The PDK used here is ASAP7 with modified .lib files: the timing, capacitance and power values were changed, while the .lef, .gds and wire RC files are unchanged. All results below are for the modified .lib, and differ from what the original PDK gives.

===== src/rtl/id_ex_stage.sv =====
// ID/EX pipeline register for the RV32I core.
// Also performs EX-stage operand forwarding from the EX/MEM and MEM/WB stages.
module id_ex_stage #(
    parameter int DATA_WIDTH     = 32,
    parameter int REG_ADDR_WIDTH = 5,
    parameter int ALU_OP_WIDTH   = 4
) (
    input  logic                        clk,
    input  logic                        reset,
    input  logic                        stall_i,
    input  logic                        flush_i,
    input  logic                        valid_i,
    input  logic [ALU_OP_WIDTH-1:0]     alu_op_i,
    input  logic                        alu_src_i,
    input  logic                        a_src_i,
    input  logic                        reg_write_i,
    input  logic                        mem_write_i,
    input  logic                        mem_to_reg_i,
    input  logic [REG_ADDR_WIDTH-1:0]   rs1_addr_i,
    input  logic [REG_ADDR_WIDTH-1:0]   rs2_addr_i,
    input  logic [REG_ADDR_WIDTH-1:0]   rd_addr_i,
    input  logic [DATA_WIDTH-1:0]       rs1_data_i,
    input  logic [DATA_WIDTH-1:0]       rs2_data_i,
    input  logic [DATA_WIDTH-1:0]       imm_i,
    input  logic [DATA_WIDTH-1:0]       pc_i,
    input  logic                        exmem_reg_write_i,
    input  logic [REG_ADDR_WIDTH-1:0]   exmem_rd_i,
    input  logic [DATA_WIDTH-1:0]       exmem_result_i,
    input  logic                        memwb_reg_write_i,
    input  logic [REG_ADDR_WIDTH-1:0]   memwb_rd_i,
    input  logic [DATA_WIDTH-1:0]       memwb_result_i,
    output logic                        valid_o,
    output logic [ALU_OP_WIDTH-1:0]     alu_op_o,
    output logic signed [DATA_WIDTH-1:0] alu_a_o,
    output logic signed [DATA_WIDTH-1:0] alu_b_o,
    output logic [DATA_WIDTH-1:0]       store_data_o,
    output logic [REG_ADDR_WIDTH-1:0]   rd_addr_o,
    output logic                        reg_write_o,
    output logic                        mem_write_o,
    output logic                        mem_to_reg_o,
    output logic [DATA_WIDTH-1:0]       pc_o,
    output logic [1:0]                  fwd_a_o,
    output logic [1:0]                  fwd_b_o
);

    localparam logic [1:0] FWD_REGFILE = 2'b00;
    localparam logic [1:0] FWD_MEMWB   = 2'b01;
    localparam logic [1:0] FWD_EXMEM   = 2'b10;

    logic                      valid_reg;
    logic [ALU_OP_WIDTH-1:0]   alu_op_reg;
    logic                      alu_src_reg;
    logic                      a_src_reg;
    logic                      reg_write_reg;
    logic                      mem_write_reg;
    logic                      mem_to_reg_reg;
    logic [REG_ADDR_WIDTH-1:0] rs1_addr_reg;
    logic [REG_ADDR_WIDTH-1:0] rs2_addr_reg;
    logic [REG_ADDR_WIDTH-1:0] rd_addr_reg;
    logic [DATA_WIDTH-1:0]     rs1_data_reg;
    logic [DATA_WIDTH-1:0]     rs2_data_reg;
    logic [DATA_WIDTH-1:0]     imm_reg;
    logic [DATA_WIDTH-1:0]     pc_reg;

    always_ff @(posedge clk) begin
        if (reset || flush_i) begin
            valid_reg      <= 1'b0;
            alu_op_reg     <= '0;
            alu_src_reg    <= 1'b0;
            a_src_reg      <= 1'b0;
            reg_write_reg  <= 1'b0;
            mem_write_reg  <= 1'b0;
            mem_to_reg_reg <= 1'b0;
            rs1_addr_reg   <= '0;
            rs2_addr_reg   <= '0;
            rd_addr_reg    <= '0;
            rs1_data_reg   <= '0;
            rs2_data_reg   <= '0;
            imm_reg        <= '0;
            pc_reg         <= '0;
        end else if (!stall_i) begin
            // A non-valid slot keeps its operands but can never cause side effects.
            valid_reg      <= valid_i;
            alu_op_reg     <= alu_op_i;
            alu_src_reg    <= alu_src_i;
            a_src_reg      <= a_src_i;
            reg_write_reg  <= valid_i & reg_write_i;
            mem_write_reg  <= valid_i & mem_write_i;
            mem_to_reg_reg <= valid_i & mem_to_reg_i;
            rs1_addr_reg   <= rs1_addr_i;
            rs2_addr_reg   <= rs2_addr_i;
            rd_addr_reg    <= rd_addr_i;
            rs1_data_reg   <= rs1_data_i;
            rs2_data_reg   <= rs2_data_i;
            imm_reg        <= imm_i;
            pc_reg         <= pc_i;
        end
    end

    // Index 0 is operand A (rs1), index 1 is operand B (rs2).
    logic [REG_ADDR_WIDTH-1:0] src_addr [2];
    logic [DATA_WIDTH-1:0]     src_data [2];
    logic [1:0]                fwd_sel  [2];
    logic [DATA_WIDTH-1:0]     fwd_data [2];

    assign src_addr[0] = rs1_addr_reg;
    assign src_addr[1] = rs2_addr_reg;
    assign src_data[0] = rs1_data_reg;
    assign src_data[1] = rs2_data_reg;

    generate
        for (genvar gi = 0; gi < 2; gi++) begin : g_fwd
            logic exmem_hit;
            logic memwb_hit;

            // x0 is hard-wired zero, so a write to it must never be forwarded.
            assign exmem_hit = exmem_reg_write_i && (exmem_rd_i != '0) && (exmem_rd_i == src_addr[gi]);
            assign memwb_hit = memwb_reg_write_i && (memwb_rd_i != '0) && (memwb_rd_i == src_addr[gi]);

            assign fwd_sel[gi]  = exmem_hit ? FWD_EXMEM :
                                  memwb_hit ? FWD_MEMWB : FWD_REGFILE;
            assign fwd_data[gi] = exmem_hit ? exmem_result_i :
                                  memwb_hit ? memwb_result_i : src_data[gi];
        end
    endgenerate

    assign valid_o      = valid_reg;
    assign alu_op_o     = alu_op_reg;
    assign alu_a_o      = a_src_reg   ? pc_reg  : fwd_data[0];
    assign alu_b_o      = alu_src_reg ? imm_reg : fwd_data[1];
    assign store_data_o = fwd_data[1];
    assign rd_addr_o    = rd_addr_reg;
    assign reg_write_o  = reg_write_reg & valid_reg;
    assign mem_write_o  = mem_write_reg & valid_reg;
    assign mem_to_reg_o = mem_to_reg_reg;
    assign pc_o         = pc_reg;
    assign fwd_a_o      = fwd_sel[0];
    assign fwd_b_o      = fwd_sel[1];

endmodule

===== config.mk =====
export PLATFORM = asap7
export DESIGN_NAME = id_ex_stage
export DESIGN_NICKNAME = d
export VERILOG_FILES = /design/src/rtl/id_ex_stage.sv
export SDC_FILE = /design/constraint.sdc
export NUM_CORES = 1
export LEC_CHECK = 0
export BUFFER_PORTS_ARGS = -buffer_cell BUFx4_ASAP7_75t_R
export CAP_MARGIN = 25
export CORE_ASPECT_RATIO = 1.75
export CORE_MARGIN = 1.5
export CORE_UTILIZATION = 30
export CORNER = TC
export DETAILED_ROUTE_END_ITERATION = 10
export GPL_ROUTABILITY_DRIVEN = 0
export PLACE_DENSITY = 0.57
export SLEW_MARGIN = 20
export SYNTH_ARGS = -nofsm -noshare
export SYNTH_HDL_FRONTEND = slang
export SYNTH_SLANG_ARGS = --single-unit
export TC_NLDM_LIB_FILES = /design/modified/asap7sc7p5t_AO_RVT_TT_nldm_211120.lib /design/modified/asap7sc7p5t_INVBUF_RVT_TT_nldm_220122.lib /design/modified/asap7sc7p5t_OA_RVT_TT_nldm_211120.lib /design/modified/asap7sc7p5t_SIMPLE_RVT_TT_nldm_211120.lib /design/modified/asap7sc7p5t_SEQ_RVT_TT_nldm_220123.lib

===== constraint.sdc =====
# times in ps, capacitances in fF
create_clock -name clk -period 600 [get_ports clk]
set_input_delay 60 -clock clk [delete_from_list [all_inputs] [get_ports clk]]
set_output_delay 60 -clock clk [all_outputs]
set_load 3 [all_outputs]

===== asap7_excerpts/config.mk =====
# From asap7/config.mk (excerpt)
# The design's config.mk overrides what is set with ?=.
export DONT_USE_CELLS          = *x1p*_ASAP7* *xp*_ASAP7*
export DONT_USE_CELLS          += SDF* ICG*
export PLACE_DENSITY ?= 0.60
export MIN_ROUTING_LAYER       ?= M2
export MIN_CLK_ROUTING_LAYER   ?= M4
export MAX_ROUTING_LAYER       ?= M7

===== asap7_excerpts/tech.lef =====
# From asap7/lef/asap7_tech_1x_201209.lef (excerpt)
LAYER M2
  TYPE ROUTING ;
  DIRECTION HORIZONTAL ;
  WIDTH 0.018 ;
  PITCH 0.045 0.036 ;
END M2
LAYER M3
  TYPE ROUTING ;
  DIRECTION VERTICAL ;
  PITCH 0.036 ;
  WIDTH 0.018 ;
END M3
LAYER M4
  TYPE ROUTING ;
  DIRECTION HORIZONTAL ;
  PITCH 0.048 ;
  WIDTH 0.024 ;
END M4
LAYER M5
  TYPE ROUTING ;
  DIRECTION VERTICAL ;
  PITCH 0.048 ;
  WIDTH 0.024 ;
END M5
LAYER M6
  TYPE ROUTING ;
  DIRECTION HORIZONTAL ;
  PITCH 0.064 ;
  WIDTH 0.032 ;
END M6
LAYER M7
  TYPE ROUTING ;
  DIRECTION VERTICAL ;
  PITCH 0.064 ;
  WIDTH 0.032 ;
  TYPE ROUTING ;
  DIRECTION VERTICAL ;
END M7
# From asap7/lef/asap7sc7p5t_28_R_1x_220121a.lef (excerpt)
SITE asap7sc7p5t
  CLASS CORE ;
  SIZE 0.054 BY 0.270 ;
END asap7sc7p5t

===== asap7_excerpts/setRC.tcl =====
# From asap7/setRC.tcl (excerpt)
# Resistance in kohm and capacitance in fF, per um of wire. Final timing uses extracted values instead.
set_layer_rc -layer M2 -resistance 4.62311E-02 -capacitance 1.84542E-01
set_layer_rc -layer M3 -resistance 3.63251E-02 -capacitance 1.53955E-01
set_layer_rc -layer M4 -resistance 2.03083E-02 -capacitance 1.89434E-01
set_layer_rc -layer M5 -resistance 1.93005E-02 -capacitance 1.71593E-01
set_layer_rc -layer M6 -resistance 1.18619E-02 -capacitance 1.76146E-01
set_layer_rc -layer M7 -resistance 1.25311E-02 -capacitance 1.47030E-01
set_wire_rc -signal -resistance 3.23151E-02 -capacitance 1.73323E-01
set_wire_rc -clock -resistance 5.13971E-02 -capacitance 1.44549E-01

===== asap7_excerpts/modified/cells.lib =====
/* Modified .lib (not the original ASAP7 values) */
/* An excerpt, not the whole library; the values are the modified ones that the flow read. Cells:
   for some kinds of gate, the type with the most instances after synthesis (run 1). It also covers
   part of the worst setup path after layout (run 1). Delay tables are given for some arcs of that
   path, cut to the rows and columns near its slews and loads. Of an arc's conditions, only those
   that set its delay on the path are kept. Further tables are examples, with their first few index
   points only. All files have the units and conditions of the first. Everything else is left out.
   */
/* /design/modified/asap7sc7p5t_AO_RVT_TT_nldm_211120.lib (modified) */
library (asap7sc7p5t_AO_RVT_TT_nldm_211120) {
  delay_model : table_lookup;
  capacitive_load_unit (1,ff);
  leakage_power_unit : "1pW";
  time_unit : "1ps";
  voltage_unit : "1V";
  nom_voltage : 0.7;
  lu_table_template (delay_template_7x7_x1) {
    variable_1 : input_net_transition;
    variable_2 : total_output_net_capacitance;
  }
  cell (AO21x1_ASAP7_75t_R) {
    area : 0.08748;
    leakage_power () {
      value : 281.493;
    }
    pin (Y) {
      direction : output;
      function : "(A1 * A2) + (B)";
      timing () {
        related_pin : "A1";
        timing_sense : positive_unate;
        timing_type : combinational;
        cell_rise (delay_template_7x7_x1) {
          index_1 ("5, 10");
          index_2 ("0.72, 1.44");
          values ( \
            "16.4919, 19.7289", \
            "17.5878, 20.8231" \
          );
        }
      }
    }
    pin (A1) {
      direction : input;
      capacitance : 0.639429;
    }
    pin (A2) {
      direction : input;
      capacitance : 0.655523;
    }
    pin (B) {
      direction : input;
      capacitance : 0.656348;
    }
  }
}
/* /design/modified/asap7sc7p5t_INVBUF_RVT_TT_nldm_220122.lib (modified) */
library (asap7sc7p5t_INVBUF_RVT_TT_nldm_211120) {
  lu_table_template (delay_template_7x7_x1) {
    variable_1 : input_net_transition;
    variable_2 : total_output_net_capacitance;
  }
  cell (BUFx2_ASAP7_75t_R) {
    area : 0.0729;
    leakage_power () {
      value : 233.288;
    }
    pin (Y) {
      direction : output;
      function : "A";
    }
    pin (A) {
      direction : input;
      capacitance : 0.625106;
    }
  }
  cell (BUFx3_ASAP7_75t_R) {
    area : 0.08748;
    pin (Y) {
      direction : output;
      function : "A";
      timing () {
        related_pin : "A";
        timing_sense : positive_unate;
        timing_type : combinational;
        cell_fall (delay_template_7x7_x1) {
          index_1 ("5, 10");
          index_2 ("23.04, 46.08");
          values ( \
            "27.2771, 43.5635", \
            "28.4008, 44.6976" \
          );
        }
      }
    }
    pin (A) {
      direction : input;
      capacitance : 0.73662;
    }
  }
  cell (INVx1_ASAP7_75t_R) {
    area : 0.04374;
    leakage_power () {
      value : 68.0412;
    }
    pin (Y) {
      direction : output;
      function : "!A";
      timing () {
        related_pin : "A";
        timing_sense : negative_unate;
        timing_type : combinational;
        cell_rise (delay_template_7x7_x1) {
          index_1 ("5, 10");
          index_2 ("0.72, 1.44, 2.88");
          values ( \
            "3.868, 5.5111, 8.72228", \
            "4.87164, 6.5049, 9.69522" \
          );
        }
      }
    }
    pin (A) {
      direction : input;
      capacitance : 0.650924;
    }
  }
}
/* /design/modified/asap7sc7p5t_OA_RVT_TT_nldm_211120.lib (modified) */
library (asap7sc7p5t_OA_RVT_TT_nldm_211120) {
  lu_table_template (delay_template_7x7_x1) {
    variable_1 : input_net_transition;
    variable_2 : total_output_net_capacitance;
  }
  power_lut_template (power_template_7x7_x1) {
    variable_1 : input_transition_time;
    variable_2 : total_output_net_capacitance;
  }
  cell (OA211x2_ASAP7_75t_R) {
    area : 0.11664;
    leakage_power () {
      value : 228.162;
    }
    pin (Y) {
      direction : output;
      function : "(A1 * B * C) + (A2 * B * C)";
      timing () {
        related_pin : "A1";
        timing_sense : positive_unate;
        timing_type : combinational;
        cell_rise (delay_template_7x7_x1) {
          index_1 ("80, 160, 320");
          index_2 ("1.44, 2.88");
          values ( \
            "24.548, 26.8737", \
            "30.6485, 33.0407", \
            "38.14, 40.8255" \
          );
        }
      }
      internal_power () {
        related_pin : "C";
        when : "(!A1 * A2 * B)";
        rise_power (power_template_7x7_x1) {
          index_1 ("5, 10");
          index_2 ("1.44, 2.88, 5.76");
          values ( \
            "0.280975, 0.290204, 0.301996", \
            "0.278032, 0.287469, 0.300071" \
          );
        }
      }
    }
    pin (A1) {
      direction : input;
      capacitance : 0.53202;
    }
    pin (A2) {
      direction : input;
      capacitance : 0.56343;
    }
    pin (B) {
      direction : input;
      capacitance : 0.429255;
    }
    pin (C) {
      direction : input;
      capacitance : 0.440855;
    }
  }
}
/* /design/modified/asap7sc7p5t_SIMPLE_RVT_TT_nldm_211120.lib (modified) */
library (asap7sc7p5t_SIMPLE_RVT_TT_nldm_211120) {
  lu_table_template (delay_template_7x7_x1) {
    variable_1 : input_net_transition;
    variable_2 : total_output_net_capacitance;
  }
  power_lut_template (power_template_7x7_x1) {
    variable_1 : input_transition_time;
    variable_2 : total_output_net_capacitance;
  }
  cell (AND3x1_ASAP7_75t_R) {
    area : 0.08748;
    leakage_power () {
      value : 138.041;
    }
    pin (Y) {
      direction : output;
      function : "(A * B * C)";
      timing () {
        related_pin : "A";
        timing_sense : positive_unate;
        timing_type : combinational;
        cell_rise (delay_template_7x7_x1) {
          index_1 ("5, 10");
          index_2 ("0.72, 1.44, 2.88");
          values ( \
            "19.4938, 22.8602, 28.6172", \
            "20.6471, 24.0555, 29.7465" \
          );
        }
      }
    }
    pin (A) {
      direction : input;
      capacitance : 0.660526;
    }
    pin (B) {
      direction : input;
      capacitance : 0.619377;
    }
    pin (C) {
      direction : input;
      capacitance : 0.618565;
    }
  }
  cell (NAND2x1_ASAP7_75t_R) {
    area : 0.08748;
    leakage_power () {
      value : 140.503;
    }
    pin (Y) {
      direction : output;
      function : "(!A) + (!B)";
      timing () {
        related_pin : "B";
        timing_sense : negative_unate;
        timing_type : combinational;
        cell_rise (delay_template_7x7_x1) {
          index_1 ("40, 80");
          index_2 ("11.52, 23.04, 46.08");
          values ( \
            "52.3275, 89.3203, 162.562", \
            "64.305, 100.95, 174.342" \
          );
        }
      }
    }
    pin (A) {
      direction : input;
      capacitance : 1.0793;
    }
    pin (B) {
      direction : input;
      capacitance : 1.07946;
    }
  }
  cell (NOR2x1_ASAP7_75t_R) {
    area : 0.08748;
    leakage_power () {
      value : 192.027;
    }
    pin (Y) {
      direction : output;
      function : "(!A * !B)";
      timing () {
        related_pin : "A";
        timing_sense : negative_unate;
        timing_type : combinational;
        cell_rise (delay_template_7x7_x1) {
          index_1 ("5, 10, 20");
          index_2 ("0.72, 1.44");
          values ( \
            "6.36236, 8.28569", \
            "7.39311, 9.33163", \
            "9.02966, 11.1867" \
          );
        }
      }
    }
    pin (A) {
      direction : input;
      capacitance : 0.991346;
    }
    pin (B) {
      direction : input;
      capacitance : 1.00701;
    }
  }
  cell (OR2x2_ASAP7_75t_R) {
    area : 0.08748;
    leakage_power () {
      value : 214.766;
    }
    pin (Y) {
      direction : output;
      function : "(A) + (B)";
      internal_power () {
        related_pin : "B";
        rise_power (power_template_7x7_x1) {
          index_1 ("5, 10");
          index_2 ("1.44, 2.88, 5.76");
          values ( \
            "0.174641, 0.183547, 0.191855", \
            "0.170673, 0.179511, 0.188151" \
          );
        }
      }
    }
    pin (A) {
      direction : input;
      capacitance : 0.643531;
    }
    pin (B) {
      direction : input;
      capacitance : 0.66137;
    }
  }
  cell (OR3x1_ASAP7_75t_R) {
    area : 0.08748;
    pin (Y) {
      direction : output;
      function : "(A) + (B) + (C)";
      timing () {
        related_pin : "B";
        timing_sense : positive_unate;
        timing_type : combinational;
        cell_fall (delay_template_7x7_x1) {
          index_1 ("5, 10");
          index_2 ("0.72, 1.44");
          values ( \
            "17.8296, 20.169", \
            "18.5709, 20.9015" \
          );
        }
      }
    }
    pin (A) {
      direction : input;
      capacitance : 0.751216;
    }
    pin (B) {
      direction : input;
      capacitance : 0.702389;
    }
    pin (C) {
      direction : input;
      capacitance : 0.702752;
    }
  }
  cell (XNOR2x2_ASAP7_75t_R) {
    area : 0.16038;
    leakage_power () {
      value : 328.786;
    }
    pin (Y) {
      direction : output;
      function : "(A * B) + (!A * !B)";
      timing () {
        related_pin : "A";
        timing_sense : negative_unate;
        timing_type : combinational;
        when : "!B";
        cell_fall (delay_template_7x7_x1) {
          index_1 ("20, 40");
          index_2 ("1.44, 2.88");
          values ( \
            "28.1336, 30.7731", \
            "31.5362, 34.1792" \
          );
        }
      }
    }
    pin (A) {
      direction : input;
      capacitance : 1.19637;
    }
    pin (B) {
      direction : input;
      capacitance : 1.15663;
    }
  }
}
/* /design/modified/asap7sc7p5t_SEQ_RVT_TT_nldm_220123.lib (modified) */
library (asap7sc7p5t_SEQ_RVT_TT_nldm_220123) {
  lu_table_template (delay_template_7x7) {
    variable_1 : input_net_transition;
    variable_2 : total_output_net_capacitance;
  }
  power_lut_template (passive_power_template_7x1) {
    variable_1 : input_transition_time;
  }
  cell (DFFHQNx1_ASAP7_75t_R) {
    area : 0.2916;
    leakage_power () {
      value : 475.556;
    }
    pin (QN) {
      direction : output;
      function : "IQN";
      timing () {
        related_pin : "CLK";
        timing_sense : non_unate;
        timing_type : rising_edge;
        cell_rise (delay_template_7x7) {
          index_1 ("5, 10, 20, 40");
          index_2 ("1.44, 2.88, 5.76");
          values ( \
            "35.7134, 41.1895, 50.3717", \
            "36.9079, 42.3852, 51.5662", \
            "39.1571, 44.6338, 53.8155", \
            "42.8852, 48.3658, 57.5446" \
          );
        }
      }
    }
    pin (CLK) {
      direction : input;
      capacitance : 0.574431;
      internal_power () {
        when : "(!D * !QN)";
        fall_power (passive_power_template_7x1) {
          index_1 ("5, 10");
          values ( \
            "0.728773, 0.724414" \
          );
        }
      }
    }
    pin (D) {
      direction : input;
      capacitance : 0.676175;
    }
    ff (IQN,IQNN) {
      clocked_on : "CLK";
      next_state : "!D";
    }
  }
}

The following results are with the modified .lib, not the original.
# Yosys cells after proc, flatten, opt, wreduce, memory -nomap -nowiden
# Index checks and enable logic that the tools add are counted.
# classes
n_eq_ne,4
n_mux,10
n_bitwise,5
n_reduce_logical,9
# op_table
operator,n
$mux W32,6
$eq A5 B5 Y1,4
$reduce_bool A5 Y1,2
$logic_and A1 B1 Y1,6
$and A1 B1 Y1,5
$mux W2,2
$mux W1,2
$logic_or A1 B1 Y1,1
# word_totals
reg_bits,153
in_bits,233
out_inout_bits,145
elab_cells,42

# Depth between registers and ports, before layout
# Gate-level depths: netlist (run 1).
# logic_depth
word_depth,6
depth_mapped,7

# Worst setup path before layout (run 1)
# Ideal clock, no wire load.
# synth_path
path_type,in2out
start,input memwb_rd_i[4]
end,output alu_b_o[10]
arrival_ps,213.1
t_required_ps,540.0
setup_slack_ps,326.9
cell_stages,6
cell_sequence,OR5x2 AND4x2 BUFx6f AND5x1 OA31x2 AO21x2
# synth_between
elab_chain_len,6
# synth_lines
element,line_no,text
start: declaration,30,"input logic [REG_ADDR_WIDTH-1:0] memwb_rd_i,"
$reduce_bool A5 Y1,118,assign memwb_hit = memwb_reg_write_i && (memwb_rd_i != '0) && (memwb_rd_i == src_addr[gi]);
$logic_and A1 B1 Y1,118,
$logic_and A1 B1 Y1 (*),118,
$mux W32 (*),123,memwb_hit ? memwb_result_i : src_data[gi];
$mux W32 (*),122,assign fwd_data[gi] = exmem_hit ? exmem_result_i :
net store_data_o[10],36,"output logic [DATA_WIDTH-1:0] store_data_o,"
$mux W32 (*),130,assign alu_b_o = alu_src_reg ? imm_reg : fwd_data[1];
end: declaration,35,"output logic signed [DATA_WIDTH-1:0] alu_b_o,"
# Mark *: on every way through the listed nets, which the timed path passes. The rest lies on a longest branch.

# Worst setup path after layout (run 1)
# layout_path
start,register rs1_addr_reg[1]
end,output alu_a_o[21]
# layout_between
elab_chain_len,5
# layout_lines
element,line_no,text
start: declaration,57,logic [REG_ADDR_WIDTH-1:0] rs1_addr_reg;
start signal: assignment,90,rs1_addr_reg <= rs1_addr_i;
$eq A5 B5 Y1,118,
$logic_and A1 B1 Y1,118,
$mux W32,123,
$mux W32 (*),122,
$mux W32 (*),129,assign alu_a_o = a_src_reg ? pc_reg : fwd_data[0];
end: declaration,34,"output logic signed [DATA_WIDTH-1:0] alu_a_o,"
# Every way passes the cells marked *; elsewhere a longest branch is shown, timed or not.

# Cells and area after synthesis (run 1), for the excerpt's cell types
# synth_cells_by_type
lib_cell,n,total_area_um2
OA211x2,180,20.995
DFFHQNx1,153,44.615
INVx1,113,4.943
OR2x2,106,9.273
BUFx2,104,7.582
NAND2x1,80,6.998
OR3x1,66,5.774
AO21x1,36,3.149
NOR2x1,35,3.062
AND3x1,33,2.887
XNOR2x2,10,1.604
BUFx3,1,0.087
other types (18),163,22.234
total,1080,133.203

# Worst setup path after layout (run 1), arc by arc
# With extracted wires. A load is pins plus wire; the timer also models wire resistance, so a delay can differ from the table's value at that load.
# layout_launch
path_type,reg2out
launch_clock_arrival_ps,55.7
# layout_arcs
lib_cell,arc,edge_in_out,input_wire_delay_ps,in_slew_ps,fanout,load_cap_fF,arc_delay_ps
DFFHQNx1,CLK->QN,rise->rise,0.0,12.2,3,3.99,46.2
XNOR2x2,A->Y,rise->fall,0.4,33.0,1,0.91,29.4
OR3x1,B->Y,fall->fall,0.1,7.4,1,0.78,18.4
OR4x1,B->Y,fall->fall,0.1,8.0,1,0.82,23.1
BUFx3,A->Y,fall->fall,0.1,9.9,35,31.65,21.0
NAND2x1,B->Y,fall->rise,12.0,68.1,32,22.94,91.2
OA211x2,A1->Y,rise->rise,13.4,185.9,1,0.97,31.1
BUFx4,A->Y,rise->rise,0.1,9.3,1,3.23,16.6
# layout_capture
arrival_ps,359.0
t_required_ps,540.0
setup_slack_ps,181.0

The following results are with the modified .lib, not the original.
==> results of run 1 <==
cell families (layout without fill, tap and decap cells):
family                    after synthesis  in the layout
AOI/OAI and AO/OA                     315            315
xor gates and xnor gates               22             22
DFF                                   153            153
and+or+nand+nor                       368            368
buffers and inverters                 222            532
metal layers:
| metal | routed length, µm | GRT usage [%] | vias up |
|---|---|---|---|
| M5 | 348 | 4.88 | 2 |
| M4 | 595 | 5.15 | 194 |
| M1 | - | - | 4364 |
| M2 | 1780 | 19.9 | 6112 |
| M6 | 0 | 0 | 0 |
| M3 | 2360 | 19.9 | 762 |
| M7 | 0 | 0 | - |
metrics by stage:
stage	instance area (µm²)	total power, mW	util [%]	hold slack [ps]	std cells
after detailed placement	171	0.658	39.1	44.7	1562
final	180	1.06	41.2	24.7	1594
after CTS	180	1.07	41.2	21.5	1594
after floorplan	133	0.566	-	44.2	1080
after global routing	180	1.08	41.2	20.7	1594
after global placement	170	0.656	38.9	44.9	1560
power by group through the flow:
stage               Clock, mW  Combinational [mW]  Sequential, mW
finish                  0.411               0.232           0.417
global route            0.427               0.240           0.417
CTS                     0.417               0.232           0.418
detailed placement          0               0.232           0.426
global placement            0               0.230           0.426
floorplan                   0               0.143           0.422
area by class of cell:
cell class | count | share of cell area (%)
Tap cell | 204 | 3.30
Timing Repair Buffer | 387 | 22.2
Inverter | 113 | 2.76
Sequential cell | 153 | 24.8
Clock buffer | 17 | 2.95
Clock inverter | 15 | 2.16
Multi-Input combinational cell | 705 | 41.8
cells in the final DEF, fill, tap and decap left out, drive strengths merged:
cell type / count
AND2: 8
AND3: 33
AND4: 1
AND5: 33
AO21: 66
AO22: 3
AOI221: 1
BUF: 404
CKINVDC: 10
DFFHQN: 153
INV: 118
NAND2: 80
NOR2: 36
OA21: 32
OA211: 180
OA31: 32
OAI22: 1
OR2: 106
OR3: 66
OR4: 1
OR5: 4
XNOR2: 15
XOR2: 7
how the worst max path moves through the flow:
stage,slack [ps],depth (start not counted),startpoint,end
6_report,181,7,rs1_addr_reg[1],alu_a_o[21]
2_1_floorplan,327,6,memwb_rd_i[4],alu_b_o[10]
5_1_grt,173,7,rs1_addr_reg[1],alu_a_o[3]
3_5_place_dp,211,9,exmem_rd_i[1],alu_a_o[3]
3_3_place_gp,214,9,exmem_rd_i[1],alu_a_o[5]
4_1_cts,188,7,rs1_addr_reg[1],alu_a_o[3]
==> impl_summary.log, run 1 <==
INFO  metric status = finished clean
INFO  metric min_period = ~420 ps
INFO  metric routed_via_density = 7.17
INFO  metric relative_slew_margins = 13.7%
INFO  metric critPathMaxFanout = 35
INFO  metric std_cell_rows = 102
INFO  metric antenna-diode-count = 0
INFO  metric root_buffer = BUFx8_ASAP7_75t_R
INFO  metric worst_clock_skew = 0 ps
INFO  metric clk_pin_slew_worst_paths = 12 ps
INFO  metric seq_power_share = 39.3%
INFO  metric synthXorXnorAreaFrac = 2.71%
INFO  metric critical_path.n_buffers_inverters = 2
INFO  metric design.core.area = 437 µm²
INFO  metric hp-start = alu_src_i
INFO  metric synth_adder_area_share = 0%
INFO  metric netSwitchingFraction = 27.7%
INFO  metric io_pins = 378
INFO  metric clock_tree_buffer_depth = 2
INFO  metric synth_compound_gate_area_share = 28.7%
INFO  metric fill_count = approximately 2.2k
INFO  metric layout-drive-gt1-share = 59.7%
INFO  metric ys_seq_elements = 153
INFO  metric critical-path-slowest-cell = NAND2x1_ASAP7_75t_R
INFO  metric min_path_type = input port to flip-flop
INFO  metric netlist_top_cells_count = 180 x OA211x2_ASAP7_75t_R, 153 x DFFHQNx1_ASAP7_75t_R, 113 x INVx1_ASAP7_75t_R
INFO  metric synth_area_leader_cell = DFFHQNx1_ASAP7_75t_R
INFO  metric final_antenna_net_count = 0
INFO  metric wl_per_cell = 3.19 µm
INFO  metric setup-violations-final = 0
INFO  metric io_buffers = 377
INFO  metric detailedRoute.firstIterationViolations = 352
INFO  metric worst-endpoint-required = ~540 ps
INFO  metric r2r_start = alu_src_reg
INFO  metric power.density_cell_area = 5880 nW/µm²
INFO  metric rsz0062_at_grt = false
INFO  metric final_max_slew_viol_count = 0
INFO  metric dieArea = 584 µm²
INFO  metric synth.yosys.seq_area_share = 33.5%
INFO  metric layout_worst_path_cycle_share = 69.8%
INFO  metric syn_inst = 1080
INFO  metric dpl_worst_slack = 211 ps
INFO  metric hold_violations = 0
INFO  metric first_global_vias = between 10k and 15k
INFO  metric fmax = 2390 MHz
INFO  metric timing_worst_slew_pin_value = 276 ps
INFO  metric cellLeakagePower = about 310 nW
INFO  metric postSynthNetCount = 1313
INFO  metric cts-htree-levels = 4
INFO  metric timing.critical_path.arrival = 359 ps
INFO  metric area.sequential = 44.6 µm²
INFO  metric worstSetupPathType = flip-flop to output pin
INFO  metric worstHoldEndpoint = alu_src_reg
INFO  metric post_synth_and_or_nand_nor_area_fraction = 25.2%
INFO  metric nets = 1610
INFO  metric cell_internal_pwr = 0.766 mW
INFO  metric yosys.area.top_type_share = 33.5%
INFO  metric worst_slack = around 180 ps
INFO  metric initial_core_util = a little under a third
INFO  metric synth.top_cells.by_area = DFFHQNx1_ASAP7_75t_R 33%, OA211x2_ASAP7_75t_R 16%, OR2x2_ASAP7_75t_R 7.0%
INFO  metric r2r_end = alu_src_reg
INFO  metric switching_power_total = 0.294 mW
INFO  metric hold_path_depth = 2
INFO  metric critPathCaptureType = output pin
INFO  metric detail_route.drc_violations = 0
INFO  metric netlist-cell-type-count = 30
INFO  metric grt_pass1_wl = ~7100 µm
INFO  metric critical_path.max_stage_delay = 91 ps
INFO  metric layout-area-overhead-vs-synth = 35.3%
INFO  metric synth.cell_area = 133 µm²
INFO  metric cts_tree = built
INFO  metric post_synthesis_async_set_or_reset_flop_share = 0%
INFO  metric multi_input_comb_area = 75.4 µm²
INFO  metric route.final.wire_length = 5080 µm
INFO  metric crit_chain = XNOR2x2 -> OR3x1 -> OR4x1 -> BUFx3 -> NAND2x1 -> OA211x2 -> BUFx4
INFO  metric crit_path_start_kind = flip-flop
INFO  metric cts.repair_timing.setup_buffer_count = 0
INFO  metric chipWidth = 18.9 µm
INFO  metric yosysWarnings = 1
INFO  metric cts_buffers = 17
INFO  metric largest_family_of_logic_cells_by_synthesized_area = compound AO/OA/AOI/OAI gates
INFO  metric groute.usage.overall = 10.1%
INFO  metric maxCapViolations = 0
INFO  metric clock_sinks = between 150 and 200
INFO  metric critical_path.top_delay_family = simple AND/OR/NAND/NOR gates
INFO  metric setup_total_negative_slack = 0 ps
INFO  metric post_cts.resized_instances = 0
INFO  metric post_cts_hold_buffer_count = 0
INFO  metric maximum_number_of_pins_on_one_net_before_global_route_repair = 154
INFO  metric synth.avg_cell_area = between 0.1 and 0.15 µm²
INFO  metric ys.flop_type = DFFHQNx1_ASAP7_75t_R
INFO  metric detailedRoute.firstPassIterationCount = 4
INFO  metric rrSetupSlack = approximately 450 ps
INFO  metric num_vias = 11.4k
INFO  metric power.ir.vdd_worst = 2810 µV
INFO  metric die-height = 30.9 µm
INFO  metric timing.reg2reg.worst_path_depth = 2
INFO  metric power.share.combinational = 21.9%
INFO  metric post-synth-top-count-cell = OA211x2_ASAP7_75t_R
INFO  metric clockPowerShare = about 39%
INFO  metric clock_latency = 54 ps
INFO  metric grt_overflow_total = 0
INFO  metric detailedPlacementHpwl = between 4000 and 5000 µm
Note: power is estimated with default switching activity, not from simulation.
==> run 2: changes to the inputs <==
==> constraint.sdc (replaced) <==
# times in ps, capacitances in fF
create_clock -name clk -period 436 [get_ports clk]
set_input_delay 43.6 -clock clk [delete_from_list [all_inputs] [get_ports clk]]
set_output_delay 43.6 -clock clk [all_outputs]
set_load 3 [all_outputs]
The following results are with the modified .lib, not the original.
==> impl_summary.log, run 2 (synthesis gave the netlist of run 1 again) <==
INFO  metric maxCapViolations = 0 (unchanged)
INFO  metric route.final.wire_length = 5170 µm (+1.8%)
INFO  metric clk_pin_slew_worst_paths = 13 ps (about the same)
INFO  metric status = finished clean
INFO  metric clock_tree_buffer_depth = 2 (unchanged)
INFO  metric fill_count = 2188 (-1.0%)
INFO  metric layout-area-overhead-vs-synth = 35.8%
INFO  metric switching_power_total = 0.390 mW (+33%)
INFO  metric first_global_vias = 10.8k (+0.36%)
INFO  metric detailedRoute.firstPassIterationCount = 4 (unchanged)
INFO  metric cts_buffers = 17 (unchanged)
INFO  metric min_path_type = input port to flip-flop
INFO  metric worst_clock_skew = 0 ps (unchanged)
INFO  metric worstSetupPathType = flip-flop to output pin
INFO  metric fmax = 2630 MHz
INFO  metric worst-endpoint-required = 392 ps (-148 ps)
INFO  metric root_buffer = BUFx8_ASAP7_75t_R
INFO  metric num_vias = 11.4k (-0.32%)
INFO  metric clockPowerShare = 38.9% (about the same)
INFO  metric layout-drive-gt1-share = 60.1% (+0.37 points)
INFO  metric crit_path_start_kind = flip-flop
INFO  metric cts-htree-levels = 4 (unchanged)
INFO  metric clock_latency = 53 ps (about the same)
INFO  metric route.m4.wl = 615 µm (+3.4%)
INFO  metric cellLeakagePower = 312 nW (+0.99%)
INFO  metric io_buffers = 377 (unchanged)
INFO  metric setup_total_negative_slack = 0 ps (unchanged)
INFO  metric layout_worst_path_cycle_share = 87.1%
INFO  metric maximum_number_of_pins_on_one_net_before_global_route_repair = 74 (-52%)
INFO  metric antenna-diode-count = 0 (unchanged)
INFO  metric initial_core_util = 30.5% (unchanged)
INFO  metric setup-violations-final = 0 (unchanged)
INFO  metric rsz0062_at_grt = false
INFO  metric timing.critical_path.arrival = 336 ps (-23 ps)
INFO  metric dieArea = 584 µm² (unchanged)
INFO  metric groute.usage.overall = 10.3% (+0.19 points)
INFO  metric chipWidth = 18.9 µm (unchanged)
INFO  metric rrSetupSlack = 299 ps (-148 ps)
INFO  metric power.density_cell_area = 8090 nW/µm² (+37%)
INFO  metric post_cts_hold_buffer_count = 0 (unchanged)
INFO  metric dpl_worst_slack = 94.4 ps (-117 ps)
INFO  metric detail_route.wirelength.m2 = 1750 µm (-1.3%)
INFO  metric netSwitchingFraction = 26.6% (-1.1 points)
INFO  metric nets = 1623 (+0.81%)
INFO  metric design.core.area = 437 µm² (unchanged)
INFO  metric grt_pass1_wl = 7220 µm (+1.2%)
INFO  metric most_common_cell_after_layout_fill_and_taps_aside = BUFx4_ASAP7_75t_R
INFO  metric layout.cells.most_common_list = 377 x BUFx4_ASAP7_75t_R, 180 x OA211x2_ASAP7_75t_R, 152 x DFFHQNx1_ASAP7_75t_R
INFO  metric cell_internal_pwr = 1.07 mW (+40%)
INFO  metric area.sequential = 44.6 µm² (unchanged)
INFO  metric wl_per_cell = 3.22 µm (+0.95%)
INFO  metric hold_violations = 0 (unchanged)
INFO  metric critPathMaxFanout = 34 (-2.9%)
INFO  metric worst_slack = 56.3 ps (-125 ps)
INFO  metric io_pins = 378 (unchanged)
INFO  metric routed_via_density = 7.09 (-1.1%)
INFO  metric power.share.combinational = 21.9% (about the same)
INFO  metric die-height = 30.9 µm (unchanged)
INFO  metric seq_power_share = 39.2% (about the same)
INFO  metric clock_sinks = 153 (unchanged)
INFO  metric min_period = 380 ps
INFO  metric multi_input_comb_area = 75.4 µm² (unchanged)
INFO  metric detailedPlacementHpwl = 4170 µm (+3.8%)
INFO  metric timing_worst_slew_pin_value = 238 ps (-37.8 ps)
INFO  metric std_cell_rows = 102 (unchanged)
INFO  metric final_max_slew_viol_count = 0 (unchanged)
INFO  metric grt_overflow_total = 0 (unchanged)
INFO  metric cts.repair_timing.setup_buffer_count = 0 (unchanged)
INFO  metric critPathCaptureType = output pin
INFO  metric final_antenna_net_count = 0 (unchanged)
INFO  metric post_cts.resized_instances = 0 (unchanged)
INFO  metric m3_length = 2450 µm (+3.6%)
INFO  metric relative_slew_margins = 25.5% (+12 points)
INFO  metric power.ir.vdd_worst = 3840 µV (+37%)
INFO  metric detail_route.drc_violations = 0 (unchanged)
INFO  metric detailedRoute.firstIterationViolations = 313 (-11%)
INFO  metric cts_tree = built
-- run 2: final timing paths --
kind	cells past startpoint	startpoint	end
setup reg to reg	2	alu_src_reg	alu_src_reg
setup / recovery	7	rs2_addr_reg[1]	alu_b_o[6]
hold / removal	2	imm_i[4]	imm_reg[4]
hold reg to reg	2	rs2_data_reg[31]	rs2_data_reg[31]
-- run 2: area by class of cell --
type | count | area share [%]
inverters | 113 | 2.75
multi-input cells | 705 | 41.7
clock buffers | 19 | 3.24
well taps | 204 | 3.29
repair buffers | 400 | 22.7
clock inverters | 13 | 1.66
flip-flops and latches | 153 | 24.7
-- run 2: worst max-delay path, cell delays in order, from the launching register on --
cell                  delay (ps)
DFFHQNx1_ASAP7_75t_R          55
XNOR2x1_ASAP7_75t_R           22
OR5x1_ASAP7_75t_R             31
BUFx3_ASAP7_75t_R             25
NOR2x2_ASAP7_75t_R            60
OA31x2_ASAP7_75t_R            33
AO21x2_ASAP7_75t_R            20
BUFx4_ASAP7_75t_R             17
-- run 2: per-stage QoR --
step / hold slack, ps / total power, mW / instance area, µm² / utilization (%) / cells
final: 9.08 / 1.46 / 181 / 41.4 / 1607
after global routing: 5.65 / 1.50 / 181 / 41.4 / 1607
after global placement: 44.7 / 0.906 / 171 / 39.2 / 1573
after detailed placement: 44.8 / 0.907 / 172 / 39.4 / 1575
after floorplan: 44.2 / 0.778 / 133 / - / 1080
after CTS: 7.42 / 1.48 / 181 / 41.4 / 1607
-- run 2: per-layer routing --
metal | track usage [%] | vias up | share of wire, %
M7 | 0 | - | 0
M6 | 0 | 0 | 0
M5 | 4.91 | 0 | 6.9
M4 | 6.01 | 192 | 12
M3 | 20.6 | 687 | 47
M2 | 19.1 | 6131 | 34
M1 | - | 4387 | -
-- run 2: power groups by stage --
stage / clock (mW) / sequential, mW / combinational (mW)
2_1_floorplan: 0 / 0.581 / 0.197
4_1_cts: 0.579 / 0.574 / 0.323
3_5_place_dp: 0 / 0.585 / 0.322
3_3_place_gp: 0 / 0.585 / 0.321
5_1_grt: 0.591 / 0.573 / 0.333
6_report: 0.569 / 0.573 / 0.321
==> run 3: changes to the inputs <==
--- a/config.mk
+++ b/config.mk
@@ -14,6 +14,7 @@
 export DETAILED_ROUTE_END_ITERATION = 10
 export GPL_ROUTABILITY_DRIVEN = 0
 export PLACE_DENSITY = 0.57
+export REMOVE_ABC_BUFFERS = 1
 export SLEW_MARGIN = 20
 export SYNTH_ARGS = -nofsm -noshare
 export SYNTH_HDL_FRONTEND = slang
==> constraint.sdc (replaced) <==
# times in ps, capacitances in fF
create_clock -name clk -period 450 [get_ports clk]
set_input_delay 45 -clock clk [delete_from_list [all_inputs] [get_ports clk]]
set_output_delay 45 -clock clk [all_outputs]
set_load 3 [all_outputs]
The following results are with the modified .lib, not the original.
==> impl_summary.log, run 3 (synthesis gave the netlist of run 1 again) <==
INFO  metric clk_pin_slew_worst_paths = 11 ps (-2 ps)
INFO  metric grt_overflow_total = 0 (unchanged)
INFO  metric io_buffers = 377 (unchanged)
INFO  metric cts-htree-levels = 4 (unchanged)
INFO  metric dieArea = 584 µm² (unchanged)
INFO  metric layout-drive-gt1-share = 60.1% (about the same)
INFO  metric fmax = 2610 MHz
INFO  metric critical_path.n_buffers_inverters = 1 (-1)
INFO  metric instance_count_on_the_critical_path = 6 (-1)
INFO  metric cts.repair_timing.setup_buffer_count = 0 (unchanged)
INFO  metric critical_path.max_stage_delay = 86 ps (+26 ps)
INFO  metric min_period = 383 ps
INFO  metric nets = 1622 (-0.062%)
INFO  metric finish.cell_count_without_fillers = 1606 (-0.062%)
INFO  metric final_max_slew_viol_count = 0 (unchanged)
INFO  metric route.final.wire_length = 4910 µm (-5.2%)
INFO  metric worst-endpoint-required = 405 ps (+13 ps)
INFO  metric crit_chain = XOR2x1 -> AND4x2 -> AND5x1 -> OA31x2 -> AO21x2 -> BUFx4
INFO  metric postLayoutCoreUtil = 41.3% (-0.087 points)
INFO  metric chipWidth = 18.9 µm (unchanged)
INFO  metric rsz0062_at_grt = false
INFO  metric io_pins = 378 (unchanged)
INFO  metric relative_slew_margins = 27.3% (+1.8 points)
INFO  metric root_buffer = BUFx8_ASAP7_75t_R
INFO  metric cts_tree = built
INFO  metric area.sequential = 44.6 µm² (unchanged)
INFO  metric grt_pass1_wl = 7000 µm (-3.1%)
INFO  metric num_vias = 11.8k (+3.8%)
INFO  metric critical-path-slowest-cell = AND4x2_ASAP7_75t_R
INFO  metric layout.cells.most_common_list = 377 x BUFx4_ASAP7_75t_R, 180 x OA211x2_ASAP7_75t_R, 152 x DFFHQNx1_ASAP7_75t_R
INFO  metric r2r_end = alu_src_reg
INFO  metric status = finished clean
INFO  metric most_common_cell_after_layout_fill_and_taps_aside = BUFx4_ASAP7_75t_R
INFO  metric critPathCaptureType = output pin
INFO  metric std_cell_rows = 102 (unchanged)
INFO  metric antenna-diode-count = 0 (unchanged)
INFO  metric critPathMaxFanout = 32 (-5.9%)
INFO  metric rrSetupSlack = 298 ps (-2 ps)
INFO  metric groute.usage.overall = 9.81% (-0.52 points)
INFO  metric cellLeakagePower = 313 nW (+0.11%)
INFO  metric hold_violations = 0 (unchanged)
INFO  metric min_path_type = input port to flip-flop
INFO  metric setup-violations-final = 0 (unchanged)
INFO  metric timing.critical_path.from = rs2_addr_reg[4]
INFO  metric worst_clock_skew = 0 ps (unchanged)
INFO  metric r2r_start = alu_src_reg
INFO  metric hold_path_depth = 2 (unchanged)
INFO  metric initial_core_util = 30.5% (unchanged)
INFO  metric power.density_cell_area = 7910 nW/µm² (-2.2%)
INFO  metric post_cts_hold_buffer_count = 0 (unchanged)
INFO  metric detailedRoute.firstPassIterationCount = 4 (unchanged)
INFO  metric multi_input_comb_area = 75.4 µm² (unchanged)
INFO  metric clock_latency = 54 ps (about the same)
INFO  metric maxCapViolations = 0 (unchanged)
INFO  metric timing.reg2reg.worst_path_depth = 3 (+1)
INFO  metric crit_path_start_kind = flip-flop
INFO  metric critical_path.top_delay_family = simple AND/OR/NAND/NOR gates
INFO  metric first_global_vias = 11.0k (+2.2%)
INFO  metric power.ir.vdd_worst = 3760 µV (-2.0%)
INFO  metric wl_per_cell = 3.06 µm (-5.1%)
INFO  metric detailedRoute.firstIterationViolations = 241 (-23%)
INFO  metric clock_tree_buffer_depth = 2 (unchanged)
INFO  metric layout_worst_path_cycle_share = about 85%
INFO  metric routed_via_density = 7.37 (+3.9%)
INFO  metric cts_buffers = 17 (unchanged)
INFO  metric layout-area-overhead-vs-synth = 35.6%
INFO  metric final_antenna_net_count = 0 (unchanged)
INFO  metric timing_worst_slew_pin_value = 233 ps (-5.66 ps)
INFO  metric setup_total_negative_slack = 0 ps (unchanged)
INFO  metric detail_route.drc_violations = 0 (unchanged)
INFO  metric design.core.area = 437 µm² (unchanged)
INFO  metric clock_sinks = 153 (unchanged)
INFO  metric fill_count = 2201 (+0.59%)
INFO  metric critPathCapture = alu_b_o[12]
INFO  metric die-height = 30.9 µm (unchanged)
INFO  metric post-place-cells = 1574 (-0.063%)
INFO  metric post_cts.resized_instances = 0 (unchanged)
INFO  metric worstSetupPathType = flip-flop to output pin
INFO  metric timing.critical_path.arrival = 338 ps (+2 ps)
INFO  metric maximum_number_of_pins_on_one_net_before_global_route_repair = 154 (+110%)
INFO  metric detailedPlacementHpwl = 3420 µm (-18%)
==> run 3: changes by cell type in the layout (fill, tap and decap cells not counted), moves of 2 or more <==
| cell | before | now |
|---|---|---|
| BUFx3_ASAP7_75t_R | 18 | 16 |
| CKINVDCx5p33_ASAP7_75t_R | 6 | 3 |
| CKINVDCx6p67_ASAP7_75t_R | 0 | 2 |
| INVx4_ASAP7_75t_R | 2 | 0 |
| INVx6_ASAP7_75t_R | 1 | 5 |
==> run 3: cell type report <==
| cell class | count | share of cell area, % |
|---|---|---|
| well taps | 204 | 3.29 |
| multi-input cells | 705 | 41.8 |
| inverters | 113 | 2.75 |
| flip-flops and latches | 153 | 24.7 |
| clock inverters | 12 | 1.46 |
| clock buffers | 20 | 3.29 |
| repair buffers | 399 | 22.7 |
==> run 3: worst min-delay path by stage <==
stage	slack, ps	to	start
finish	8	imm_reg[24]	imm_i[24]
global route	6	imm_reg[29]	imm_i[29]
CTS	1	imm_reg[29]	imm_i[29]
detailed placement	45	rs1_data_reg[17]	rs1_data_reg[17]
global placement	45	rs2_data_reg[4]	rs2_data_reg[4]
floorplan	44	rs1_data_reg[0]	rs1_data_reg[0]
==> run 3: worst register-to-register path: cells and delay by family (launching register included) <==
kind	cells	stage delay, ps
buf+inv	1	41
flops	1	72
compound gates	1	15
simple gates	1	17
==> run 3: power breakdown <==
group / internal (mW) / switching [mW]
combinational: 0.184 / 0.130
clock: 0.319 / 0.242
sequential: 0.542 / 0.0123
==> run 3: through the flow <==
step | power (mW) | hold WS, ps | worst slack, ps | cell area (µm²)
after global placement | 0.878 | 44.8 | 131 | 171
after detailed placement | 0.879 | 44.7 | 128 | 172
final | 1.43 | 7.83 | 67.3 | 181
after CTS | 1.44 | 1.27 | 66.6 | 181
after floorplan | 0.733 | 44.2 | 52.3 | 125
after global routing | 1.46 | 6.22 | 61.8 | 181
==> run 3: per-layer routing <==
layer	vias up	track usage, %	wire (µm)
M5	0	4.73	344
M6	0	0	0
M7	-	0	0
M3	881	18.7	2210
M2	6355	19.9	1780
M4	213	4.83	575
M1	4385	-	-
